**src/rtl/txt_pkg.sv**
```systemverilog
// Shared definitions for the 70x30 character terminal.
// Purpose : screen geometry, video RAM address width, the ASCII control
//           codes the writer reacts to, and the writer's state encoding.
// Ports   : none (package).
package txt_pkg;

    localparam int unsigned COLS   = 70;
    localparam int unsigned ROWS   = 30;
    localparam int unsigned ADDR_W = 12;
    localparam int unsigned CELLS  = COLS * ROWS;

    localparam logic [7:0] ASCII_BS    = 8'h08;
    localparam logic [7:0] ASCII_FF    = 8'h0C;
    localparam logic [7:0] ASCII_CR    = 8'h0D;
    localparam logic [7:0] ASCII_SPACE = 8'h20;
    localparam logic [7:0] ASCII_TILDE = 8'h7E;

    typedef enum logic [1:0] {
        CLR_ALL = 2'd0,
        IDLE    = 2'd1,
        CLR_ROW = 2'd2
    } txt_state_t;

endpackage

```
**src/rtl/text_addr_map.sv**
```systemverilog
// Screen position to video RAM address translation, shared by the writer and
// the VGA read side.
// Purpose : rotate the screen row by top_row (ring-buffer scrolling) and
//           linearise (physical row, column) into a RAM address.
// Ports   : top_row  in  5       physical row shown at screen row 0
//           row      in  5       screen-relative row 0..ROWS-1
//           col      in  7       column 0..COLS-1
//           phys     out 5       physical RAM row
//           addr     out ADDR_W  phys*COLS + col
module text_addr_map
    import txt_pkg::*;
(
    input  logic [4:0]        top_row,
    input  logic [4:0]        row,
    input  logic [6:0]        col,
    output logic [4:0]        phys,
    output logic [ADDR_W-1:0] addr
);

    logic [5:0] sum;

    always_comb begin
        sum = {1'b0, top_row} + {1'b0, row};
        // Both operands are below ROWS, so one conditional subtract wraps.
        if (sum >= 6'(ROWS)) begin
            phys = 5'(sum - 6'(ROWS));
        end else begin
            phys = sum[4:0];
        end
        addr = ADDR_W'(phys) * ADDR_W'(COLS) + ADDR_W'(col);
    end

endmodule

```
**src/rtl/text_term_writer.sv**
```systemverilog
// Write side of the 70x30 character terminal.
// Purpose : accepts ASCII codes over valid/ready, keeps the cursor, per-row
//           line lengths and ring-buffer scroll offset, and drives the video
//           RAM write port (registered address/data/enable).
// Ports   : clk        in   1       system clock, posedge
//           clrn       in   1       asynchronous active-low reset
//           key_valid  in   1       key_ascii valid, held until accepted
//           key_ascii  in   8       ASCII code
//           key_ready  out  1       code can be accepted this cycle
//           ram_addr   out  ADDR_W  video RAM write address
//           ram_data   out  8       video RAM write data
//           ram_wren   out  1       video RAM write enable
//           cur_row    out  5       cursor row (screen-relative)
//           cur_col    out  7       cursor column
//           top_row    out  5       physical row shown at screen row 0
//           busy       out  1       full-screen or row clear in progress
module text_term_writer
    import txt_pkg::*;
(
    input  logic              clk,
    input  logic              clrn,
    input  logic              key_valid,
    input  logic [7:0]        key_ascii,
    output logic              key_ready,
    output logic [ADDR_W-1:0] ram_addr,
    output logic [7:0]        ram_data,
    output logic              ram_wren,
    output logic [4:0]        cur_row,
    output logic [6:0]        cur_col,
    output logic [4:0]        top_row,
    output logic              busy
);

    txt_state_t        state, state_n;
    logic [ADDR_W-1:0] cnt, cnt_n;
    logic [4:0]        row_n, top_n;
    logic [6:0]        col_n;
    logic [ADDR_W-1:0] addr_n;
    logic [7:0]        data_n;
    logic              wren_n;

    // Line length per physical row; indexing by physical row makes the
    // table scroll together with top_row for free.
    logic [6:0]        len [ROWS];
    logic              len_we, len_clr;
    logic [6:0]        len_wd;

    logic [4:0]        map_row, map_phys;
    logic [6:0]        map_col;
    logic [ADDR_W-1:0] map_addr;

    logic              xfer, is_print, do_nl;

    assign key_ready = (state == IDLE);
    assign busy      = (state != IDLE);
    assign xfer      = key_valid & key_ready;
    assign is_print  = (key_ascii >= ASCII_SPACE) && (key_ascii <= ASCII_TILDE);

    // One mapper serves every write: the cursor cell, the cell left of it
    // (backspace), the end of the previous row, or the row-clear column.
    always_comb begin
        map_row = cur_row;
        map_col = cur_col;
        if (state == CLR_ROW) begin
            map_col = cnt[6:0];
        end else if (state == IDLE && key_ascii == ASCII_BS) begin
            if (cur_col != 7'd0) begin
                map_col = cur_col - 7'd1;
            end else begin
                map_row = (cur_row != 5'd0) ? cur_row - 5'd1 : cur_row;
                map_col = 7'(COLS - 1);
            end
        end
    end

    text_addr_map u_map (
        .top_row (top_row),
        .row     (map_row),
        .col     (map_col),
        .phys    (map_phys),
        .addr    (map_addr)
    );

    always_comb begin
        state_n = state;
        cnt_n   = cnt;
        row_n   = cur_row;
        col_n   = cur_col;
        top_n   = top_row;
        addr_n  = ram_addr;
        data_n  = ram_data;
        wren_n  = 1'b0;
        len_we  = 1'b0;
        len_wd  = '0;
        len_clr = 1'b0;
        do_nl   = 1'b0;

        case (state)
            CLR_ALL: begin
                wren_n = 1'b1;
                addr_n = cnt;
                data_n = ASCII_SPACE;
                cnt_n  = cnt + ADDR_W'(1);
                if (cnt == ADDR_W'(CELLS - 1)) begin
                    cnt_n   = '0;
                    state_n = IDLE;
                end
            end

            CLR_ROW: begin
                wren_n = 1'b1;
                addr_n = map_addr;
                data_n = ASCII_SPACE;
                cnt_n  = cnt + ADDR_W'(1);
                if (cnt == ADDR_W'(COLS - 1)) begin
                    cnt_n   = '0;
                    state_n = IDLE;
                end
            end

            IDLE: begin
                if (xfer) begin
                    if (is_print) begin
                        wren_n = 1'b1;
                        addr_n = map_addr;
                        data_n = key_ascii;
                        if (cur_col == 7'(COLS - 1)) begin
                            len_we = 1'b1;
                            len_wd = 7'(COLS);
                            do_nl  = 1'b1;
                        end else begin
                            col_n = cur_col + 7'd1;
                        end
                    end else if (key_ascii == ASCII_CR) begin
                        len_we = 1'b1;
                        len_wd = cur_col;
                        do_nl  = 1'b1;
                    end else if (key_ascii == ASCII_BS) begin
                        if (cur_col != 7'd0) begin
                            col_n  = cur_col - 7'd1;
                            wren_n = 1'b1;
                            addr_n = map_addr;
                            data_n = ASCII_SPACE;
                        end else if (cur_row != 5'd0) begin
                            // A full previous row has no free cell after its
                            // text, so the cursor lands on its last cell and
                            // erases it; otherwise it sits just past the text.
                            row_n = cur_row - 5'd1;
                            if (len[map_phys] == 7'(COLS)) begin
                                col_n  = 7'(COLS - 1);
                                wren_n = 1'b1;
                                addr_n = map_addr;
                                data_n = ASCII_SPACE;
                            end else begin
                                col_n = len[map_phys];
                            end
                        end
                    end else if (key_ascii == ASCII_FF) begin
                        row_n   = '0;
                        col_n   = '0;
                        top_n   = '0;
                        len_clr = 1'b1;
                        cnt_n   = '0;
                        state_n = CLR_ALL;
                    end
                end
            end

            default: begin
                state_n = CLR_ALL;
                cnt_n   = '0;
            end
        endcase

        if (do_nl) begin
            col_n = '0;
            if (cur_row == 5'(ROWS - 1)) begin
                top_n = (top_row == 5'(ROWS - 1)) ? 5'd0 : top_row + 5'd1;
            end else begin
                row_n = cur_row + 5'd1;
            end
            cnt_n   = '0;
            state_n = CLR_ROW;
        end
    end

    always_ff @(posedge clk or negedge clrn) begin
        if (!clrn) begin
            state    <= CLR_ALL;
            cnt      <= '0;
            cur_row  <= '0;
            cur_col  <= '0;
            top_row  <= '0;
            ram_addr <= '0;
            ram_data <= ASCII_SPACE;
            ram_wren <= 1'b0;
        end else begin
            state    <= state_n;
            cnt      <= cnt_n;
            cur_row  <= row_n;
            cur_col  <= col_n;
            top_row  <= top_n;
            ram_addr <= addr_n;
            ram_data <= data_n;
            ram_wren <= wren_n;
        end
    end

    always_ff @(posedge clk or negedge clrn) begin
        if (!clrn) begin
            for (int unsigned i = 0; i < ROWS; i++) begin
                len[i] <= '0;
            end
        end else if (len_clr) begin
            for (int unsigned i = 0; i < ROWS; i++) begin
                len[i] <= '0;
            end
        end else if (len_we) begin
            len[map_phys] <= len_wd;
        end
    end

endmodule

```
**config.mk**
```make
export PLATFORM = ihp-sg13g2
export DESIGN_NAME = text_term_writer
export DESIGN_NICKNAME = d
export VERILOG_FILES = /design/src/rtl/txt_pkg.sv /design/src/rtl/text_addr_map.sv /design/src/rtl/text_term_writer.sv
export SDC_FILE = /design/constraint.sdc
export NUM_CORES = 1
export LEC_CHECK = 0
export ABC_AREA = 0
export BUFFER_PORTS_ARGS = -buffer_cell sg13g2_buf_4
export CAP_MARGIN = 20
export CELL_PAD_IN_SITES_DETAIL_PLACEMENT = 1
export CELL_PAD_IN_SITES_GLOBAL_PLACEMENT = 1
export CORE_ASPECT_RATIO = 0.5
export CORE_MARGIN = 22
export CORE_UTILIZATION = 25
export CTS_CLUSTER_DIAMETER = 80
export CTS_CLUSTER_SIZE = 4
export DETAILED_ROUTE_END_ITERATION = 8
export GPL_TIMING_DRIVEN = 1
export PLACE_DENSITY_LB_ADDON = 0.08
export SLEW_MARGIN = 20
export SYNTH_ARGS = -nofsm -noshare
export SYNTH_HDL_FRONTEND = slang
export SYNTH_SLANG_ARGS = --single-unit
```
**constraint.sdc**
```tcl
create_clock -name clk -period 11 [get_ports clk]
set_input_delay 3.3 -clock clk [delete_from_list [all_inputs] [get_ports clk]]
set_output_delay 3.3 -clock clk [all_outputs]
set_load 0.02 [all_outputs]
```
==> run_results.csv, run 1 <==
group,metric,value,unit
layout,final_nets,1884,
grt,grt_usage,0.0749,
clocking,cts_hold_buf,0,
worst_hold_path,hp-class,"register to register",
critical_path,crit_path_end_kind,"register",
sta,rsz0062_at_grt,"false",
layout,final_cell_mix,"373 x nand2_1, 280 x o21ai_1, 261 x dfrbpq_1, 160 x buf_1, 115 x nor2_1",
placement,gp_congestion,0.483,
critical_path,cp.required,11.20,ns
job,cap_viol_max_count,0,
die,nWellTaps,0,
logic_synthesis,ys.flop_type,"dfrbpq_1",
sta,drv_slew,0,
critical_path,rrSetupSlack,4.94,ns
critical_path,cp_max_fo,8,
outcome,status,"complete, but fails checks",
logic_synthesis,yosysSeqAreaShare,0.453,
die,row_count,62,
worst_hold_path,holdPathStages,2,
placement,dpl.cell_count,1787,
detailed_routing,post_drt_wl_per_cell,45.2,microns
grt,grt_max_degree,17,
placement,post-place-ws,2.20,ns
sta,tns,0,ns
die,pin_count,51,
layout,final_common_cell,"nand2_1",
sta,period_needed,8.57,ns
logic_synthesis,syn_area_per_cell,15.8,sq um
detailed_routing,routed_wl,85.4,mm
logic_synthesis,synth_nets,1792,
clocking,cts-root-buf,"buf_16",
sta,worst_slew_pin_slew,0.995,ns
critical_path,worstRegToRegCells,21,
die,coreArea,111000,sq um
layout,drive_gt1_frac,0.0921,
clocking,clk_latency,0.32,ns
sta,setup_viol,0,
critical_path,cp-start-kind,"input port",
logic_synthesis,synthCells,1781,
sta,fin_crit_sh,0.779,
clocking,cts_tree,"built",
critical_path,worstPathArrival,8.77,ns
clocking,numCtsBuffers,84,
layout,area_growth,15.4,%
pwr,p_leak,4.99,uW
clocking,clk_path_buf_depth,3,
grt,grt_overflow,0,
outcome,violations,"max-fanout violations",
sta,fin_ws,2.43,ns
layout,fin_cells,1889,
detailed_routing,ant_nets,0,
detailed_routing,route.vias.total,13500,
layout,num_antenna_cells,0,
pwr,cellPowerDensity,93.6,nW/um^2
clocking,cts_setup_buffers,0,
critical_path,rr_startpoint,"cur_col[4]",
worst_hold_path,worstHoldStart,"len[12]",
critical_path,r2r_end,"ram_addr[5]",
sta,max_freq,0.117,GHz
pwr,irDropWorstVdd,2.22,mV
clocking,cts_resized,0,
detailed_routing,drt_iter0_markers,590,
sta,finalClockSkew,0.0102,ns
clocking,cts_max_level,4,
detailed_routing,drt-vias-per-instance,7.17,
die,die-area,146000,sq um
detailed_routing,first_pass_iters,5,
placement,dp_hpwl,65.9,mm
die,fp.dieW,519,microns
grt,grt_pass1_wl,124,mm
die,die_h,282,microns
sta,slew_headroom,0.603,
grt,antenna_found_initial,0,
logic_synthesis,ys_ff_latch,261,
placement,port_buffers,49,
worst_hold_path,worstHoldEndpoint,"len[12]",
detailed_routing,route.detailed.drc,0,
logic_synthesis,synth_warnings,1,
clocking,path_clk_slew,0.02,ns
sta,hold_viol_final,0,
critical_path,criticalPathCategory,"input port to register",
grt,grt_pass1_vias,14600,
logic_synthesis,synthesis.area,28200,sq um
clocking,clock_sinks,261,
logic_synthesis,synth.distinct_cells,39,
sta,drv_fanout,1,
die,start_util,0.254,
==> cells in the mapped netlist (30+ instances only) <==
cell      number  share of area
nand2_1      373          0.096
o21ai_1      280          0.090
dfrbpq_1     261           0.45
buf_1        119          0.031
nor2_1       115          0.030
a21oi_1       68          0.022
buf_2         53          0.017
mux4_1        45          0.061
a22oi_1       42          0.016
inv_1         41         0.0079
mux2_1        39          0.025
nor3_1        37          0.012
nand3_1       33          0.011
xnor2_1       30          0.015
==> sequential cells by signal, summed over array words and instances, names as in the netlist <==
register / count
ram_data: 7
ram_wren: 1
state: 2
ram_addr: 12
top_row: 5
cur_row: 5
cur_col: 7
len: 210
cnt: 12
==> critical path, stage by stage <==
cell and delay (ns):
buf_4 0.07, or4_1 0.29, nor4_2 0.34, a21oi_1 0.17, a221oi_1 0.27, nand4_1 0.22, and4_1 0.18, and4_1 0.15
nor3_2 0.29, xnor2_1 0.52, buf_2 0.35, buf_1 0.39, mux4_1 0.34, a22oi_1 0.09, nand4_1 0.34, a221oi_1 0.18
nand4_1 0.41, a21oi_2 0.13, nor2_2 0.13, buf_1 0.20, buf_1 0.22, mux2_1 0.18
==> stage by stage <==
stage	util	instance area, sq um	total power (uW)	hold WS, ns
6_report	0.293	32600	3050	0.282
5_1_grt	0.293	32600	3110	0.297
4_1_cts	0.293	32600	3050	0.282
3_5_place_dp	0.253	28100	1310	0.277
3_3_place_gp	0.253	28100	1310	0.271
2_1_floorplan	-	28200	1300	0.262
==> where the power goes <==
| group | switching (uW) | internal [uW] |
|---|---|---|
| combinational | 18.2 | 5.07 |
| sequential | 0 | 1280 |
| clock | 461 | 1280 |
| total | 479 | 2560 |
==> worst max path at each step <==
stage                            start           end  slack [ns]  cells after the start
after floorplan           key_ascii[2]   ram_addr[0]        4.35                     28
final                     key_ascii[2]   ram_addr[5]        2.43                     22
after global placement    key_ascii[2]  ram_addr[10]        2.32                     22
after global routing      key_ascii[2]   ram_addr[6]        2.15                     22
after detailed placement  key_ascii[2]   ram_addr[4]        2.20                     22
after CTS                 key_ascii[2]  ram_addr[10]        2.57                     22
==> area by class of cell <==
cell class	instances	area, sq um
sequential	261	12800
inverter	42	230
timing repair buffer	211	1890
clock buffer	97	4400
clock inverter	5	30.8
fill	7820	78700
tie	1	7.26
multi-input combinational	1272	13200
==> per-layer routing <==
metal / wire length, microns / share of wire / global-route usage
Metal5: 5 / 0.000059 / 0
Metal4: 1600 / 0.019 / 0.000796
Metal3: 42500 / 0.50 / 0.136
Metal2: 41300 / 0.48 / 0.166
==> cells by family (layout without fill, tap and decap cells) <==
family | Yosys count | in the layout | synth area share
AOI/OAI and AO/OA | 428 | 428 | 0.146
xor gates and xnor gates | 42 | 42 | 0.0216
buffers and inverters | 247 | 355 | 0.0782
DFF | 261 | 261 | 0.453
muxes | 84 | 84 | 0.0859
other | 1 | 1 | 0.000257
and+or+nand+nor | 718 | 718 | 0.215
Power figures use the tool's default switching activity.
==> run 2: changes to the inputs <==
Settings changed: ABC_AREA 0 to 1.
Clock period 11 ns to 6.99 ns, I/O delays scaled along.
==> run 2 against run 1 <==
The flow still finishes with violations (max-fanout violations). Register-to-register slack worse by 2.9 ns. Sequential share of layout area is 2.9 points higher. First-iteration DRC count is 2.5% higher. Sequential power is 62% higher. Design area is 6.8% lower. Synthesized cell count is 3.9% lower. Critical endpoint is now ram_addr[3]. Largest cell class is now flip-flops and latches.
==> run_results.csv, run 2 <==
group,metric,value,unit
outcome,status,"complete, but fails checks",
outcome,violations,"max-fanout violations",
clocking,cts_resized,0,
sta,finalClockSkew,0.0234,ns
logic_synthesis,synth.area.top_cells,"dfrbpq_1 51%, nand2_1 12%, o21ai_1 9.5%",
die,row_count,58,
layout,n_fill_cell,6973,
logic_synthesis,synth_warnings,1,
die,die-area,131000,sq um
grt,grt_max_degree,17,
critical_path,cp-start-kind,"input port",
critical_path,cpMaxStageDelayCell,"inv_1",
die,nWellTaps,0,
grt,grt_usage,0.0749,
critical_path,cp.required,7.16,ns
pwr,cellPowerDensity,162,nW/um^2
sta,setup_viol,0,
job,cap_viol_max_count,0,
logic_synthesis,synth.distinct_cells,33,
pwr,power,4930,uW
worst_hold_path,hp-class,"register to register",
sta,rsz0062_at_grt,"false",
logic_synthesis,yosysSeqAreaShare,0.512,
pwr,irDropWorstVdd,6.19,mV
clocking,cts_max_level,4,
die,fp.dieW,491,microns
layout,fin_cells,1919,
logic_synthesis,yosys.area.top_type,"dfrbpq_1",
logic_synthesis,synth_nets,1722,
layout,num_antenna_cells,0,
logic_synthesis,yosysMostFrequentCell,"nand2_1",
placement,gp_congestion,0.470,
detailed_routing,ant_nets,0,
placement,dp_hpwl,58.2,mm
critical_path,worstPathArrival,6.48,ns
layout,largest_reg_flops,210,
placement,post-place-ws,0.300,ns
layout,reg_top3,"len (210), cnt (12), ram_addr (12)",
clocking,cts_setup_buffers,0,
detailed_routing,drt-vias-per-instance,6.57,
sta,max_freq,0.159,GHz
critical_path,cp_max_fo,8,
logic_synthesis,yosys-top-cells-count,"420 x nand2_1, 262 x o21ai_1, 261 x dfrbpq_1",
critical_path,crit_path_end_kind,"register",
sta,drv_slew,0,
grt,grt_pass1_wl,112,mm
detailed_routing,route.detailed.drc,0,
logic_synthesis,synthesis.area,25000,sq um
grt,antenna_found_initial,0,
logic_synthesis,ys.flop_type,"dfrbpq_1",
logic_synthesis,syn_area_per_cell,14.6,sq um
detailed_routing,routed_wl,76.2,mm
clocking,cts-root-buf,"buf_16",
clocking,clock_sinks,261,
sta,hold_viol_final,0,
critical_path,crit_top_cell,"nand2_1",
clocking,numCtsBuffers,83,
sta,worst_slew_pin_slew,1.16,ns
layout,seq_area,12800,sq um
critical_path,criticalPathCategory,"input port to register",
layout,final_cell_mix,"420 x nand2_1, 262 x o21ai_1, 261 x dfrbpq_1, 142 x inv_1, 136 x buf_1",
critical_path,max_stage_delay,0.43,ns
die,coreArea,97900,sq um
sta,slew_headroom,0.537,
sta,period_needed,6.31,ns
sta,fin_ws,0.682,ns
logic_synthesis,synth_top_area_share,0.512,
detailed_routing,post_drt_wl_per_cell,39.7,microns
pwr,p_leak,4.26,uW
detailed_routing,first_pass_iters,4,
layout,final_common_cell,"nand2_1",
die,pin_count,51,
clocking,clk_latency,0.33,ns
sta,drv_fanout,1,
clocking,cts_hold_buf,0,
die,start_util,0.255,
clocking,clk_path_buf_depth,3,
placement,port_buffers,49,
layout,drive_gt1_frac,0.109,
sta,tns,0,ns
layout,final_nets,1916,
sta,fin_crit_sh,0.902,
placement,dpl.cell_count,1820,
die,die_h,267,microns
detailed_routing,route.vias.total,12600,
layout,multi_input_area,10500,sq um
grt,grt_overflow,0,
logic_synthesis,ys_ff_latch,261,
detailed_routing,drt_iter0_markers,605,
layout,area_growth,21.5,%
clocking,path_clk_slew,0.02,ns
clocking,cts_tree,"built",
layout,top_register,"len",
logic_synthesis,synthCells,1711,
grt,grt_pass1_vias,13800,
run 2: cell types whose count changed in the layout (fill, tap and decap cells not counted), moves of 16 or more:
cell	delta
a22oi_1	+74
and2_1	-24
buf_1	-24
inv_1	+98
mux2_1	-38
mux4_1	-45
nand2_1	+47
nand2_2	+17
nand3_1	+27
nand4_1	-23
o21ai_1	-18
xnor2_1	-16
run 2: final timing paths:
| check | startpoint | end | slack (ns) | cells after the start |
|---|---|---|---|---|
| worst max-delay path | key_ascii[7] | ram_addr[3] | 0.68 | 36 |
| worst min-delay path | len[72] | len[72] | 0.29 | 2 |
| worst max register to register | cur_col[1] | ram_addr[3] | 2.00 | 34 |
| worst min register to register | len[72] | len[72] | 0.29 | 2 |
| max in group asynchronous | clrn | len[38] | 3.51 | 7 |
| min in group asynchronous | clrn | ram_addr[1] | 1.98 | 1 |
run 2: where the power goes:
group | switching, uW | internal (uW)
combinational | 79.9 | 42.5
sequential | 19.0 | 2060
clock | 717 | 2010
total | 816 | 4110
run 2: critical path: cells and delay by family:
kind | cells | cell delay, ns
AND/OR/NAND/NOR | 26 | 2.91
AO/OA/AOI/OAI | 2 | 0.15
XOR/XNOR | 1 | 0.25
buffers and inverters | 7 | 1.07
run 2: cells by family after synthesis:
group / share of synthesized area
AOI/OAI and AO/OA: 0.182
DFF: 0.512
muxes: 0.000727
xor gates and xnor gates: 0.00872
and+or+nand+nor: 0.228
other: 0.000291
buffers and inverters: 0.0677
run 2: area by class of cell:
cell class,instances,share of cell area
clock buffer,97,0.145
timing repair buffer,190,0.0575
inverter,159,0.0300
sequential,261,0.421
multi-input combinational,1209,0.346
clock inverter,2,0.000419
tie,1,0.000239
run 2: metrics by stage:
stage                     hold slack (ns)  area, sq um   util
final                               0.287        30300  0.310
after global routing                0.300        30300  0.310
after CTS                           0.289        30300  0.310
after detailed placement            0.282        25900  0.265
after global placement              0.278        25900  0.265
after floorplan                     0.266        25000      -
run 2: layer usage:
metal	track usage	routed length, microns	part of all wire	vias up
Metal5	0	97	0.0013	-
Metal3	0.138	38700	0.51	77
Metal2	0.163	36700	0.48	6187
Metal4	0.000412	746	0.0098	6
Metal1	-	-	-	6346
